==> src/rtl/kyber_modmul_pipe.sv <==
// kyber_modmul_pipe: pipelined WxW unsigned multiplier with Barrett reduction mod Q;
//   per-pair result select: raw product, product mod Q, or running modular MAC.
// Latency: 5 enabled cycles from in_valid sampled to out_valid; one result per enabled cycle.
// Backpressure: none downstream; ce=0 freezes every register (including outputs), clr flushes.
// Ports:
//   clk, rst_n      clock (rising edge), asynchronous active-low reset
//   ce              pipeline enable, 0 stalls all stages
//   clr             synchronous flush of all valids and the accumulator (only while ce=1)
//   in_valid, a, b  operand pair and its valid tag
//   mode            00 raw, 01 modmul, 10 MAC, 11 treated as modmul
//   acc_clr         MAC for this pair starts from 0 instead of acc
//   out_valid, dout result valid and result (modular results zero-extended to 2W)
//   acc             current MAC accumulator
module kyber_modmul_pipe #(
  parameter int W         = 12,
  parameter int Q         = 3329,
  parameter int BARRETT_K = 24,
  parameter int BARRETT_M = 5039
) (
  input  logic           clk,
  input  logic           rst_n,
  input  logic           ce,
  input  logic           clr,
  input  logic           in_valid,
  input  logic [W-1:0]   a,
  input  logic [W-1:0]   b,
  input  logic [1:0]     mode,
  input  logic           acc_clr,
  output logic           out_valid,
  output logic [2*W-1:0] dout,
  output logic [W-1:0]   acc
);

  localparam int PW = 2 * W;                      // product width
  localparam int MW = $clog2(BARRETT_M + 1);      // Barrett constant width
  localparam int XW = PW + MW;                    // full P*M width, shifted without prior truncation
  localparam int TW = XW - BARRETT_K;             // quotient estimate width
  localparam int RW = W + 1;                      // remainder width, holds values below 2Q

  localparam logic [XW-1:0] M_X = XW'(BARRETT_M);
  localparam logic [RW-1:0] Q_R = RW'(Q);

  localparam logic [1:0] MODE_RAW = 2'b00;
  localparam logic [1:0] MODE_MAC = 2'b10;

  // Stage valids and tags travel together with the data.
  logic          s1_vld, s2_vld, s3_vld, s4_vld;
  logic [W-1:0]  s1_a, s1_b;
  logic [1:0]    s1_mode, s2_mode, s3_mode, s4_mode;
  logic          s1_ac, s2_ac, s3_ac, s4_ac;
  logic [PW-1:0] s2_p, s3_p, s4_p;
  logic [TW-1:0] s3_t;
  logic [RW-1:0] s4_r;

  // S2: full product.
  logic [PW-1:0] p_c;
  assign p_c = {{W{1'b0}}, s1_a} * {{W{1'b0}}, s1_b};

  // S3: quotient estimate T = floor(P*M / 2^K); T is at most one below floor(P/Q).
  logic [XW-1:0] pm_c;
  logic [TW-1:0] t_c;
  assign pm_c = {{MW{1'b0}}, s2_p} * M_X;
  assign t_c  = TW'(pm_c >> BARRETT_K);

  // S4: R = P - T*Q. The true R is below 2Q < 2^(W+1), so only the low W+1 bits
  // of P and T*Q matter; the subtraction wraps correctly modulo 2^(W+1).
  logic [RW-1:0] tq_c;
  logic [RW-1:0] r_c;
  assign tq_c = RW'(s3_t) * Q_R;
  assign r_c  = RW'(s3_p) - tq_c;

  // S5: final conditional subtract, then the MAC add with its own conditional subtract.
  logic [RW-1:0] rm_c;
  logic [RW-1:0] base_c;
  logic [RW-1:0] sum_c;
  logic [RW-1:0] mac_c;
  logic [PW-1:0] res_c;

  assign rm_c   = (s4_r >= Q_R) ? (s4_r - Q_R) : s4_r;
  assign base_c = s4_ac ? '0 : {1'b0, acc};
  assign sum_c  = base_c + rm_c;
  assign mac_c  = (sum_c >= Q_R) ? (sum_c - Q_R) : sum_c;

  always_comb begin
    res_c = PW'(rm_c);
    case (s4_mode)
      MODE_RAW: res_c = s4_p;
      MODE_MAC: res_c = PW'(mac_c);
      default:  res_c = PW'(rm_c);
    endcase
  end

  // Control path: valids, outputs and accumulator are reset and flushable.
  always_ff @(posedge clk or negedge rst_n) begin
    if (!rst_n) begin
      s1_vld    <= 1'b0;
      s2_vld    <= 1'b0;
      s3_vld    <= 1'b0;
      s4_vld    <= 1'b0;
      out_valid <= 1'b0;
      dout      <= '0;
      acc       <= '0;
    end else if (ce) begin
      if (clr) begin
        // Flush drops everything in flight, including the pair presented now; dout holds.
        s1_vld    <= 1'b0;
        s2_vld    <= 1'b0;
        s3_vld    <= 1'b0;
        s4_vld    <= 1'b0;
        out_valid <= 1'b0;
        acc       <= '0;
      end else begin
        s1_vld    <= in_valid;
        s2_vld    <= s1_vld;
        s3_vld    <= s2_vld;
        s4_vld    <= s3_vld;
        out_valid <= s4_vld;
        // Bubbles leave dout and acc untouched; only MAC entries move acc.
        if (s4_vld) begin
          dout <= res_c;
          if (s4_mode == MODE_MAC) begin
            acc <= W'(mac_c);
          end
        end
      end
    end
  end

  // Data path: qualified by the valids above, so no reset is needed.
  always_ff @(posedge clk) begin
    if (ce) begin
      s1_a    <= a;
      s1_b    <= b;
      s1_mode <= mode;
      s1_ac   <= acc_clr;

      s2_p    <= p_c;
      s2_mode <= s1_mode;
      s2_ac   <= s1_ac;

      s3_p    <= s2_p;
      s3_t    <= t_c;
      s3_mode <= s2_mode;
      s3_ac   <= s2_ac;

      s4_p    <= s3_p;
      s4_r    <= r_c;
      s4_mode <= s3_mode;
      s4_ac   <= s3_ac;
    end
  end

endmodule

==> config.mk <==
export PLATFORM = ihp-sg13g2
export DESIGN_NAME = kyber_modmul_pipe
export DESIGN_NICKNAME = d
export VERILOG_FILES = /design/src/rtl/kyber_modmul_pipe.sv
export SDC_FILE = /design/constraint.sdc
export NUM_CORES = 1
export LEC_CHECK = 0
export CAP_MARGIN = 20
export CORE_MARGIN = 17
export CORE_UTILIZATION = 55
export CTS_CLUSTER_SIZE = 8
export DETAILED_ROUTE_END_ITERATION = 10
export DONT_BUFFER_PORTS = 1
export PLACE_DENSITY = 0.76
export SETUP_SLACK_MARGIN = 0.15
export SYNTH_ARGS = -nofsm -noshare
export SYNTH_HDL_FRONTEND = slang
export SYNTH_SLANG_ARGS = --single-unit
==> constraint.sdc <==
create_clock -name clk -period 5.3 [get_ports clk]
set_clock_uncertainty 0.05 [all_clocks]
set_input_delay 0.265 -clock clk [delete_from_list [all_inputs] [get_ports clk]]
set_output_delay 0.265 -clock clk [all_outputs]
set_load 0.01 [all_outputs]
# After elaboration in Yosys (flattened, before gate mapping)
# Index checks and enable logic that the tools add are counted.
# op_classes
add_sub_neg	4
multipliers	3
n_lt_le_gt_ge	2
n_eq_ne	1
mux	12
bitwise_logic	1
n_reduce_logical	5
# ops
operator	count
12-bit two-way mux	4
24-bit one-hot mux with 2 select lines	1
24-bit by 13-bit multiplier with 37-bit output, second input constant	1
13-bit by 12-bit greater-or-equal comparator with 1-bit output, second input constant	2
13-bit two-way mux	2
13-bit by 12-bit subtractor with 13-bit output, second input constant	2
12-bit by 12-bit multiplier with 24-bit output	1
12-bit by 13-bit adder with 13-bit output	1
13-bit by 12-bit multiplier with 13-bit output, second input constant	1
13-bit subtractor	1
3-bit AND reduction	2
1-bit two-way mux	5
2-bit nonzero test	2
2-bit equality test, second input constant	1
2-bit logical NOT	1
1-bit inverter	1
# totals
reg_bits	175
in_bits	32
out_inout_bits	37
wordCells	50

# Depth between registers and ports, before layout
# Gate-level depths: netlist (run 1).
# logic_depth
word_depth	8
mapped_depth	33
ltp_nobuf	23

# Least setup slack after synthesis (run 1)
# OpenSTA, ideal clock, no wires.
# synth_timing
path_kind	register to register
startpoint	reg s1_a[2]
endpoint	reg s2_p[22]
setup_time_ps	122
arrival_ps	3274
required_time_ps	5128
path_slack_ps	1854
stages_incl_launch_ff	31
path_buffers	7
synth_period_minus_slack_ps	3446
cell_sequence	dfrbpq_1 > buf_8 > buf_4 > nand2_1 > xnor2_1 > xnor2_1 > buf_2 > xnor2_1 > xnor2_1 > a21oi_1 > nor4_2 > xnor2_1 > xor2_1 > o21ai_1 > a21o_1 > buf_2 > a21o_1 > o21ai_1 > o21ai_1 > buf_2 > or2_1 > a221oi_1 > buf_4 > o21ai_1 > and4_1 > buf_4 > o21ai_1 > and4_1 > a21oi_2 > xor2_1 > mux2_1
# synth_between
elab_chain_cells	1
# synth_rtl
element	line	rtl
start, declared	48	logic [W-1:0] s1_a, s1_b;
start signal, assigned	132	s1_a <= a;
12-bit by 12-bit multiplier with 24-bit output	57	assign p_c = {{W{1'b0}}, s1_a} * {{W{1'b0}}, s1_b};
end signal, assigned	137	s2_p <= p_c;
end, declared	51	logic [PW-1:0] s2_p, s3_p, s4_p;
# Every way passes these cells.
# A chain may end at the register's enable or synchronous reset.

# Worst setup path in the final report (run 1)
# layout_timing
startpoint	reg s2_p[10]
endpoint	reg s3_t[10]
# layout_between
elab_chain_cells	1
# layout_rtl
element	line	rtl
24-bit by 13-bit multiplier with 37-bit output	62	assign pm_c = {{MW{1'b0}}, s2_p} * M_X;
end signal, assigned	142	s3_t <= t_c;
end, declared	52	logic [TW-1:0] s3_t;
# Every way passes these cells.

==> impl_metrics.yaml, run 1 <==
worst_setup_path:
  crit_arrival_ns: 4.40
  worstPathRequired_ns: 5.44
  start_kind: "register"
  path_buf_inv: 2
  critPathCaptureType: "register"
  worstSetupPathType: "register to register"
  crit_family: "compound AO/OA/AOI/OAI gates"
  cp_slowest_cell: "a221oi_1"
  slowest_delay_ns: 0.54
  cp_cell_sequence: "buf_1 > buf_1 > nor2_1 > mux2_1 > a221oi_1 > nand3b_1 > a221oi_1 > a21o_1 > o21ai_1 > and2_1 > mux2_1 > a221oi_1 > o21ai_1 > a22oi_1 > nand3_1 > a221oi_1 > nor3_2 > o21ai_1 > a21oi_2 > o21ai_1 > a21o_1 > and2_2 > xnor2_1 > mux2_1"
  cp_max_fo: 8
hold_path:
  min-delay-path-class: "input port to register"
routing:
  first_pass_iters: 5
  wirelength_um: 87500
  route.metal3.wl_um: 37500
  wl_per_cell_um: 23.0
  postRouteAntennaNets: 0
  drt_iter0_markers: 1893
  drt-metal2-wl_um: 44600
  via_per_inst: 6.44
  dr_wl_metal4_um: 5120
  dr_total_vias: 24438
  drc: 0
  routed.top_layer: "Metal5"
grt:
  antenna_found_initial: 0
  grtUsageTotal: 0.110
  grt_pass1_vias: 23100
  grt_max_degree: 178
  grt_remaining_overflow: 0
  grt_pass1_wl_um: 141000
clock_tree:
  clock_latency_ns: 0.31
  postCtsResizedCells: 0
  clkSinkCount: 175
  clk_pin_slew_ns: 0.02
  postCtsSetupBuffers: 0
  cts_buffers: 49
  cts_hold_buf: 16
  h-tree-depth: 5
  cts_max_path_buffers: 3
  cts_tree: "built"
  root_buffer: "buf_16"
timing:
  rsz0062_at_grt: "no"
  max-slew-margin-rel: 0.745
  hold_viol: 0
  clock.fmax_mhz: 235
  fin_crit_sh: 0.804
  fin_crit_ns: 4.26
  slew_viol_final: 0
  finalSetupTns_ns: 0
  setup_violations: 0
  worst-slew-pin-transition_ns: 0.640
  drv_fanout: 1
floorplan:
  dieHeight_um: 321
  row_count: 75
  coreArea_um2: 81200
  num_io_pins: 69
  die_area_um2: 103000
  start_util: 0.558
  nWellTaps: 0
  fp.dieW_um: 321
synth:
  yosysWarnings: 1
  synth_area_um2: 45300
  syn_inst: 3742
  ys_seq_area_frac: 0.189
  netlist.area_leader.share: 0.189
  synth_seq_cells: 175
  avgSynthCellArea_um2: 12.1
  synth_top_area_cell: "dfrbpq_1"
  synth.distinct_cells: 41
  synthTopCellsByArea: "dfrbpq_1 (19%), xnor2_1 (13%), o21ai_1 (8.1%)"
outcome:
  violations: "fanout limit"
  status: "finished with violations"
final_layout:
  drive_gt1_frac: 0.0248
  antenna_cells: 0
  area_delta_synth_final_pct: 2.40
  nets: 3815
placed_design:
  io_buffer_count: 0
  place.gp.congestion: 0.496
  hpwlAfterDp_um: 68700
flow_run:
  maxCapViolCount: 0
-- cell type report --
class	count	area, um2
inverters	118	651
tie cells	134	973
fillers	4705	34900
multi-input cells	3049	31800
clock buffers	49	2220
repair buffers	256	2050
clock inverters	15	81.6
flip-flops and latches	175	8570
-- synthesized netlist by cell type, drive strengths merged --
library cell / number
and4: 7
a221oi: 70
a21oi: 296
and2: 108
dfrbpq: 175
nor2: 302
nand3: 79
mux2: 131
a21o: 86
xor2: 138
nand3b: 24
a22oi: 80
nor3: 78
buf: 399
and3: 17
or2: 72
tiehi: 1
xnor2: 409
nand4: 32
or3: 15
nand2: 471
o21ai: 403
inv: 118
or4: 8
nor4: 21
nand2b: 104
nor2b: 98
-- metal layers --
metal / GRT usage / vias up
Metal1: - / 12571
Metal2: 0.275 / 11001
Metal3: 0.173 / 840
Metal4: 0.00293 / 26
Metal5: 0 / -
-- worst register-to-register path: stages (launching register included) --
cell and delay (ns):
dfrbpq_1 0.21, buf_1 0.18, buf_1 0.20, nor2_1 0.07, mux2_1 0.12, a221oi_1 0.54, nand3b_1 0.19, a221oi_1 0.11
a21o_1 0.16, o21ai_1 0.14, and2_1 0.17, mux2_1 0.18, a221oi_1 0.20, o21ai_1 0.11, a22oi_1 0.17, nand3_1 0.16
a221oi_1 0.20, nor3_2 0.10, o21ai_1 0.21, a21oi_2 0.11, o21ai_1 0.14, a21o_1 0.13, and2_2 0.11, xnor2_1 0.09
mux2_1 0.10
-- stage by stage --
step / setup slack [ns] / hold WS (ns) / instances / util / instance area, um2
after global routing: 0.681 / 0.00423 / 3796 / 0.571 / 46400
final: 1.04 / 0.0237 / 3796 / 0.571 / 46400
after global placement: 1.12 / 0.226 / 3705 / 0.538 / 43700
after detailed placement: 1.07 / 0.230 / 3705 / 0.538 / 43700
after CTS: 1.09 / 0.000110 / 3785 / 0.569 / 46300
after floorplan: 1.85 / 0.218 / 3875 / - / 46300
-- cells by family after synthesis --
group                     count (synthesis)  synth area share
buffers and inverters                   517             0.108
and+or+nand+nor                        1436             0.268
muxes                                   131            0.0525
AOI/OAI and AO/OA                       935             0.207
other                                     1          0.000160
xor gates and xnor gates                547             0.175
DFF                                     175             0.189
-- state kept, by name, summed over array words and instances (netlist names), 2 cells and up --
register  cells
s2_mode       2
dout         24
s4_mode       2
acc          12
s3_t         13
s4_p         24
s4_r         13
s3_mode       2
s1_mode       2
s1_b         12
s1_a         12
s2_p         24
s3_p         24
-- layout by cell type (no fill, tap or decap), drive strengths merged --
cell / count
nand2: 471
a21oi: 296
nand3b: 24
or3: 15
tiehi: 134
and2: 108
dlygate4sd3: 21
buf: 284
dfrbpq: 175
xor2: 138
a22oi: 80
xnor2: 409
and3: 17
nand3: 79
nand4: 32
or4: 8
a221oi: 70
inv: 133
nor4: 21
nor2b: 98
nor3: 78
nor2: 302
and4: 7
mux2: 131
or2: 72
a21o: 86
o21ai: 403
nand2b: 104
-- worst paths after layout --
| path | start | cells past startpoint | slack (ns) | end |
|---|---|---|---|---|
| max | s2_p[10] | 24 | 1.04 | s3_t[10] |
| min | ce | 1 | 0.02 | s4_r[7] |
| max reg2reg | s2_p[10] | 24 | 1.04 | s3_t[10] |
| min reg2reg | s3_ac | 2 | 0.24 | s4_ac |
| max in group asynchronous | rst_n | 5 | 3.89 | dout[12] |
| min in group asynchronous | rst_n | 1 | 0.54 | dout[15] |
Power of run 1 is left out: the tool's default activity adds up to more than one toggle a clock period on the data nets, which glitch-free logic cannot reach.
==> run 2: changes to the inputs <==
--- a/config.mk
+++ b/config.mk
@@ -11,7 +11,7 @@
 export CTS_CLUSTER_SIZE = 8
 export DETAILED_ROUTE_END_ITERATION = 10
 export DONT_BUFFER_PORTS = 1
-export PLACE_DENSITY = 0.76
+export PLACE_DENSITY = 0.78
 export SETUP_SLACK_MARGIN = 0.15
 export SYNTH_ARGS = -nofsm -noshare
 export SYNTH_HDL_FRONTEND = slang
==> constraint.sdc (replaced) <==
create_clock -name clk -period 3.9 [get_ports clk]
set_clock_uncertainty 0.05 [all_clocks]
set_input_delay 0.195 -clock clk [delete_from_list [all_inputs] [get_ports clk]]
set_output_delay 0.195 -clock clk [all_outputs]
set_load 0.01 [all_outputs]
==> run 2 against run 1 <==
  * The flow finishes with violations (hold timing, fanout limit)
  * Die area stayed put
  * Maximum frequency rose by 16%
  * Register-to-register slack worse by 0.80 ns
  * Worst hold slack got worse by 0.053 ns
  * Largest cell class unchanged
  * Final cell count is 8.2% higher
  * Routed wire length increased by 4.8%
  * Design area grew 7.3%
  * Critical path depth rose by 4
  * First-iteration DRC count decreased by 6.7%
  * Setup slack got worse by 0.80 ns
  * Core utilization is 4.2 points higher
==> impl_metrics.yaml, run 2 (synthesis gave the netlist of run 1 again) <==
floorplan:
  dieHeight_um: 321
  die_area_um2: 103000
  row_count: 75
  coreArea_um2: 81200
  nWellTaps: 0
  num_io_pins: 69
  start_util: 0.558
  fp.dieW_um: 321
final_layout:
  nets: 4127
  final_cell_mix: "nand2_1 (450), xnor2_1 (409), o21ai_1 (403)"
  area_delta_synth_final_pct: 9.90
  drive_gt1_frac: 0.0823
  final_common_cell: "nand2_1"
  nFillCells: 4440
  antenna_cells: 0
timing:
  whs_ns: -0.0296
  slew_viol_final: 0
  worst-slew-pin-transition_ns: 0.355
  max-slew-margin-rel: 0.858
  drv_fanout: 1
  clock.fmax_mhz: 273
  fin_crit_ns: 3.66
  rsz0062_at_grt: "yes"
  fin_crit_sh: 0.939
  finalSetupTns_ns: 0
  setup_violations: 0
  hold_viol: 7
routing:
  wirelength_um: 91700
  routed.top_layer: "Metal5"
  route.metal3.wl_um: 37900
  drc: 0
  first_pass_iters: 5
  drt-metal2-wl_um: 46500
  wl_per_cell_um: 22.3
  postRouteAntennaNets: 0
  drt_iter0_markers: 1767
  via_per_inst: 6.29
  dr_wl_metal4_um: 7050
  dr_total_vias: 25823
outcome:
  violations: "hold timing, fanout limit"
  status: "finished with violations"
worst_setup_path:
  worstSetupPathType: "register to register"
  reg2reg_slack_ns: 0.24
  r2r-end: "s3_t[10]"
  critPathLaunch: "s2_p[16]"
  cp_slowest_cell: "dfrbpq_1"
  crit_arrival_ns: 3.80
  r2r_cells: 28
  crit_family: "compound AO/OA/AOI/OAI gates"
  start_kind: "register"
  worstPathRequired_ns: 4.04
  critPathCaptureType: "register"
  path_buf_inv: 6
  cpMostUsedCell: "o21ai_1"
  endpoint: "s3_t[10]"
  slowest_delay_ns: 0.22
  cp_max_fo: 8
  cp_num_cells: 28
  r2r_start: "s2_p[16]"
grt:
  grt_remaining_overflow: 0
  antenna_found_initial: 0
  grt_pass1_wl_um: 142000
  grtUsageTotal: 0.111
  grt_max_degree: 176
  grt_pass1_vias: 23324
clock_tree:
  clk_pin_slew_ns: 0.02
  clock_latency_ns: 0.31
  clkSinkCount: 175
  h-tree-depth: 5
  cts_max_path_buffers: 3
  root_buffer: "buf_16"
  cts_buffers: 49
  cts_tree: "built"
placed_design:
  hpwlAfterDp_um: 69400
  io_buffer_count: 0
  place.gp.congestion: 0.502
flow_run:
  maxCapViolCount: 0
hold_path:
  min-delay-path-class: "input port to register"
## run 2: cell types whose count changed in the layout (fill, tap and decap cells not counted), sizes merged
| cell | change |
|---|---|
| buf | +300 |
| dlygate4sd3 | +12 |
## run 2: area by class of cell
class	count	area, um2	area share
multi-input cells	3049	32100	0.645
repair buffers	568	5100	0.103
clock buffers	49	2220	0.0447
flip-flops and latches	175	8620	0.173
tie cells	134	973	0.0195
clock inverters	15	81.6	0.00164
inverters	118	662	0.0133
## run 2: repair_timing
action	in CTS	in global routing
hold endpoints to repair	76	1
cloned	0	0
hold buffers	32	1
setup endpoints to repair	9	33
setup buffers	11	193
resized for setup	0	228
pin swaps	8	190
## run 2: worst min path at each step
stage / start / endpoint / slack (ns) / cells after the start
after detailed placement: s3_mode[1] / s4_mode[1] / 0.23 / 2
after global placement: s3_mode[1] / s4_mode[1] / 0.23 / 2
after global routing: ce / s4_r[11] / 0.04 / 1
after floorplan: s3_ac / s4_ac / 0.22 / 2
after CTS: ce / s4_r[11] / 0.007 / 1
final: ce / s4_r[11] / -0.03 / 1
## run 2: routing by layer
layer	track usage	vias up
Metal1	-	13216
Metal2	0.279	11498
Metal3	0.171	1080
Metal4	0.00371	29
Metal5	0.0000666	-
## run 2: per-stage QoR
stage	cells	utilization	setup WS, ns	area [um2]
after floorplan	3875	-	0.454	46300
after global placement	3799	0.547	0.112	44500
final	4108	0.613	0.237	49800
after CTS	3906	0.583	0.158	47400
after global routing	4108	0.613	-0.0376	49800
after detailed placement	3799	0.547	0.0432	44500
Power of run 2 is left out for the same reason.
==> run 3: changes to the inputs <==
--- a/config.mk
+++ b/config.mk
@@ -5,13 +5,14 @@
 export SDC_FILE = /design/constraint.sdc
 export NUM_CORES = 1
 export LEC_CHECK = 0
+export ABC_AREA = 1
 export CAP_MARGIN = 20
 export CORE_MARGIN = 17
-export CORE_UTILIZATION = 55
+export CORE_UTILIZATION = 35
 export CTS_CLUSTER_SIZE = 8
 export DETAILED_ROUTE_END_ITERATION = 10
 export DONT_BUFFER_PORTS = 1
-export PLACE_DENSITY = 0.78
+export PLACE_DENSITY = 0.56
 export SETUP_SLACK_MARGIN = 0.15
 export SYNTH_ARGS = -nofsm -noshare
 export SYNTH_HDL_FRONTEND = slang
==> run 3 against run 2 <==
  * The flow still finishes with violations (hold timing, fanout limit)
  * Maximum frequency increased by 6.9%
  * First-iteration DRC count decreased by 58%
  * Die area up 27%
  * Critical path depth grew 5
  * Core utilization is 24 points lower
  * Clock-buffer cell count unchanged
  * Sequential share of layout area grew 4.1 points
  * Register-to-register slack better by 0.24 ns
  * Sequential cell count unchanged
  * Non-clock buffer count fell by 408
  * Largest cell class unchanged
==> impl_metrics.yaml, run 3 <==
grt:
  grt_pass1_vias: 18032
  grt_max_degree: 225
  top_usage_layer: "Metal2"
  antenna_found_initial: 0
  grt_pass1_wl_um: 110000
  grt_remaining_overflow: 0
  grt_use_metal2: 0.165
  groute.layer.metal3.usage: 0.115
  grt_util_metal4: 0.000418
  grtUsageTotal: 0.0691
floorplan:
  fp.dieW_um: 362
  dieHeight_um: 362
  die_area_um2: 131000
  start_util: 0.354
  num_io_pins: 69
  coreArea_um2: 106000
  row_count: 86
  nWellTaps: 0
worst_setup_path:
  reg2reg_slack_ns: 0.47
  r2r_start: "s4_r[4]"
  endpoint: "dout[2]"
  crit_arrival_ns: 3.56
  r2r_cells: 33
  r2r-end: "dout[2]"
  cp_slowest_cell: "dfrbpq_1"
  worstPathRequired_ns: 4.03
  slowest_delay_ns: 0.24
  worstSetupPathType: "register to register"
  critPathCaptureType: "register"
  cp_max_fo: 8
  critPathLaunch: "s4_r[4]"
  start_kind: "register"
routing:
  via_per_inst: 5.44
  wl_per_cell_um: 20.9
  first_pass_iters: 4
  postRouteAntennaNets: 0
  drc: 0
  dr_total_vias: 18095
  wirelength_um: 69600
  drt_iter0_markers: 749
synth:
  avgSynthCellArea_um2: 12.1
  netlist.area_leader.share: 0.228
  synth.distinct_cells: 37
  yosysWarnings: 1
  netlist_top_cells_count: "nand2_1 (595), xnor2_1 (350), inv_1 (319)"
  yosysMostFrequentCell: "nand2_1"
  ys_seq_area_frac: 0.228
  synth_top_area_cell: "dfrbpq_1"
  ys.flop_type: "dfrbpq_1"
  synth_area_um2: 37600
  synth_seq_cells: 175
  syn_inst: 3120
  synthTopCellsByArea: "dfrbpq_1 (23%), xnor2_1 (13%), nand2_1 (11%)"
timing:
  clock.fmax_mhz: 292
  hold_viol: 15
  rsz0062_at_grt: "yes"
  finalSetupTns_ns: 0
  fin_crit_ns: 3.43
  setup_violations: 0
  drv_fanout: 1
  whs_ns: -0.0325
  slew_viol_final: 0
  fin_crit_sh: 0.879
  max-slew-margin-rel: 0.853
  worst-slew-pin-transition_ns: 0.368
clock_tree:
  cts_max_path_buffers: 3
  root_buffer: "buf_16"
  h-tree-depth: 5
  clkSinkCount: 175
  clk_pin_slew_ns: 0.02
  cts_tree: "built"
  cts_buffers: 49
  clock_latency_ns: 0.32
final_layout:
  nets: 3348
  final_common_cell: "nand2_1"
  nFillCells: 7065
  final_cell_mix: "nand2_1 (595), xnor2_1 (350), inv_1 (334)"
  fin_util: 0.378
  post-route-cell-area_um2: 40200
  antenna_cells: 0
  area_delta_synth_final_pct: 6.78
  final_cells: 3329
  drive_gt1_frac: 0.0847
outcome:
  status: "finished with violations"
  violations: "hold timing, fanout limit"
placed_design:
  hpwlAfterDp_um: 55900
  io_buffer_count: 0
  place_inst: 3174
  place.gp.congestion: 0.466
  post_dp_cell_area_um2: 36700
hold_path:
  min-delay-path-class: "input port to register"
flow_run:
  maxCapViolCount: 0
-- run 3: what timing repair did --
item	CTS	global route
hold buffers	37	8
endpoints found under the hold margin	68	3
resized for setup	0	40
setup buffers	0	40
setup endpoints to repair	0	27
-- run 3: routing by layer --
metal / share of wire / vias up / wire, um
Metal5: 0.00043 / - / 30
Metal4: 0.015 / 6 / 1060
Metal3: 0.45 / 180 / 31300
Metal2: 0.53 / 7792 / 37200
Metal1: - / 10117 / -
-- run 3: metrics by stage --
stage                     hold slack [ns]  setup slack (ns)
after floorplan                     0.217             0.987
after CTS                         0.00601             0.338
after detailed placement            0.230             0.374
after global placement              0.223             0.391
after global routing              0.00782             0.107
final                             -0.0325             0.473
-- run 3: kinds of logic (layout without fill, tap and decap cells) --
| logic type | after synthesis | in the layout | synth area share |
|---|---|---|---|
| AOI/OAI and AO/OA | 466 | 466 | 0.121 |
| xor gates and xnor gates | 546 | 546 | 0.211 |
| DFF | 175 | 175 | 0.228 |
| and+or+nand+nor | 1407 | 1407 | 0.307 |
| buffers and inverters | 493 | 569 | 0.118 |
| muxes | 32 | 32 | 0.0154 |
| other | 1 | 134 | 0.000193 |
-- run 3: worst max-delay path: cells and delay by family, from the launching register on --
kind / cells / cell delay, ns
flip-flops: 1 / 0.24
buffers and inverters: 5 / 0.43
XOR/XNOR: 2 / 0.27
AO/OA/AOI/OAI: 3 / 0.24
AND/OR/NAND/NOR: 23 / 2.07
-- run 3: how the worst min path moves through the flow --
stage / from / to / slack [ns] / depth (start not counted)
2_1_floorplan: s3_mode[1] / s4_mode[1] / 0.22 / 2
3_3_place_gp: s3_p[22] / s4_p[22] / 0.22 / 2
3_5_place_dp: s3_p[19] / s4_p[19] / 0.23 / 2
4_1_cts: ce / s4_p[21] / 0.006 / 1
5_1_grt: ce / s1_a[0] / 0.008 / 2
6_report: ce / s4_p[21] / -0.03 / 1
-- run 3: area by class of cell --
| cell class | count | area [um2] | area share |
|---|---|---|---|
| Multi-Input combinational cell | 2451 | 24600 | 0.613 |
| Clock inverter | 15 | 81.6 | 0.00203 |
| Timing Repair Buffer | 160 | 1690 | 0.0420 |
| Sequential cell | 175 | 8590 | 0.214 |
| Inverter | 345 | 2020 | 0.0502 |
| Clock buffer | 49 | 2220 | 0.0553 |
| Tie cell | 134 | 973 | 0.0242 |
Power of run 3 is left out for the same reason.
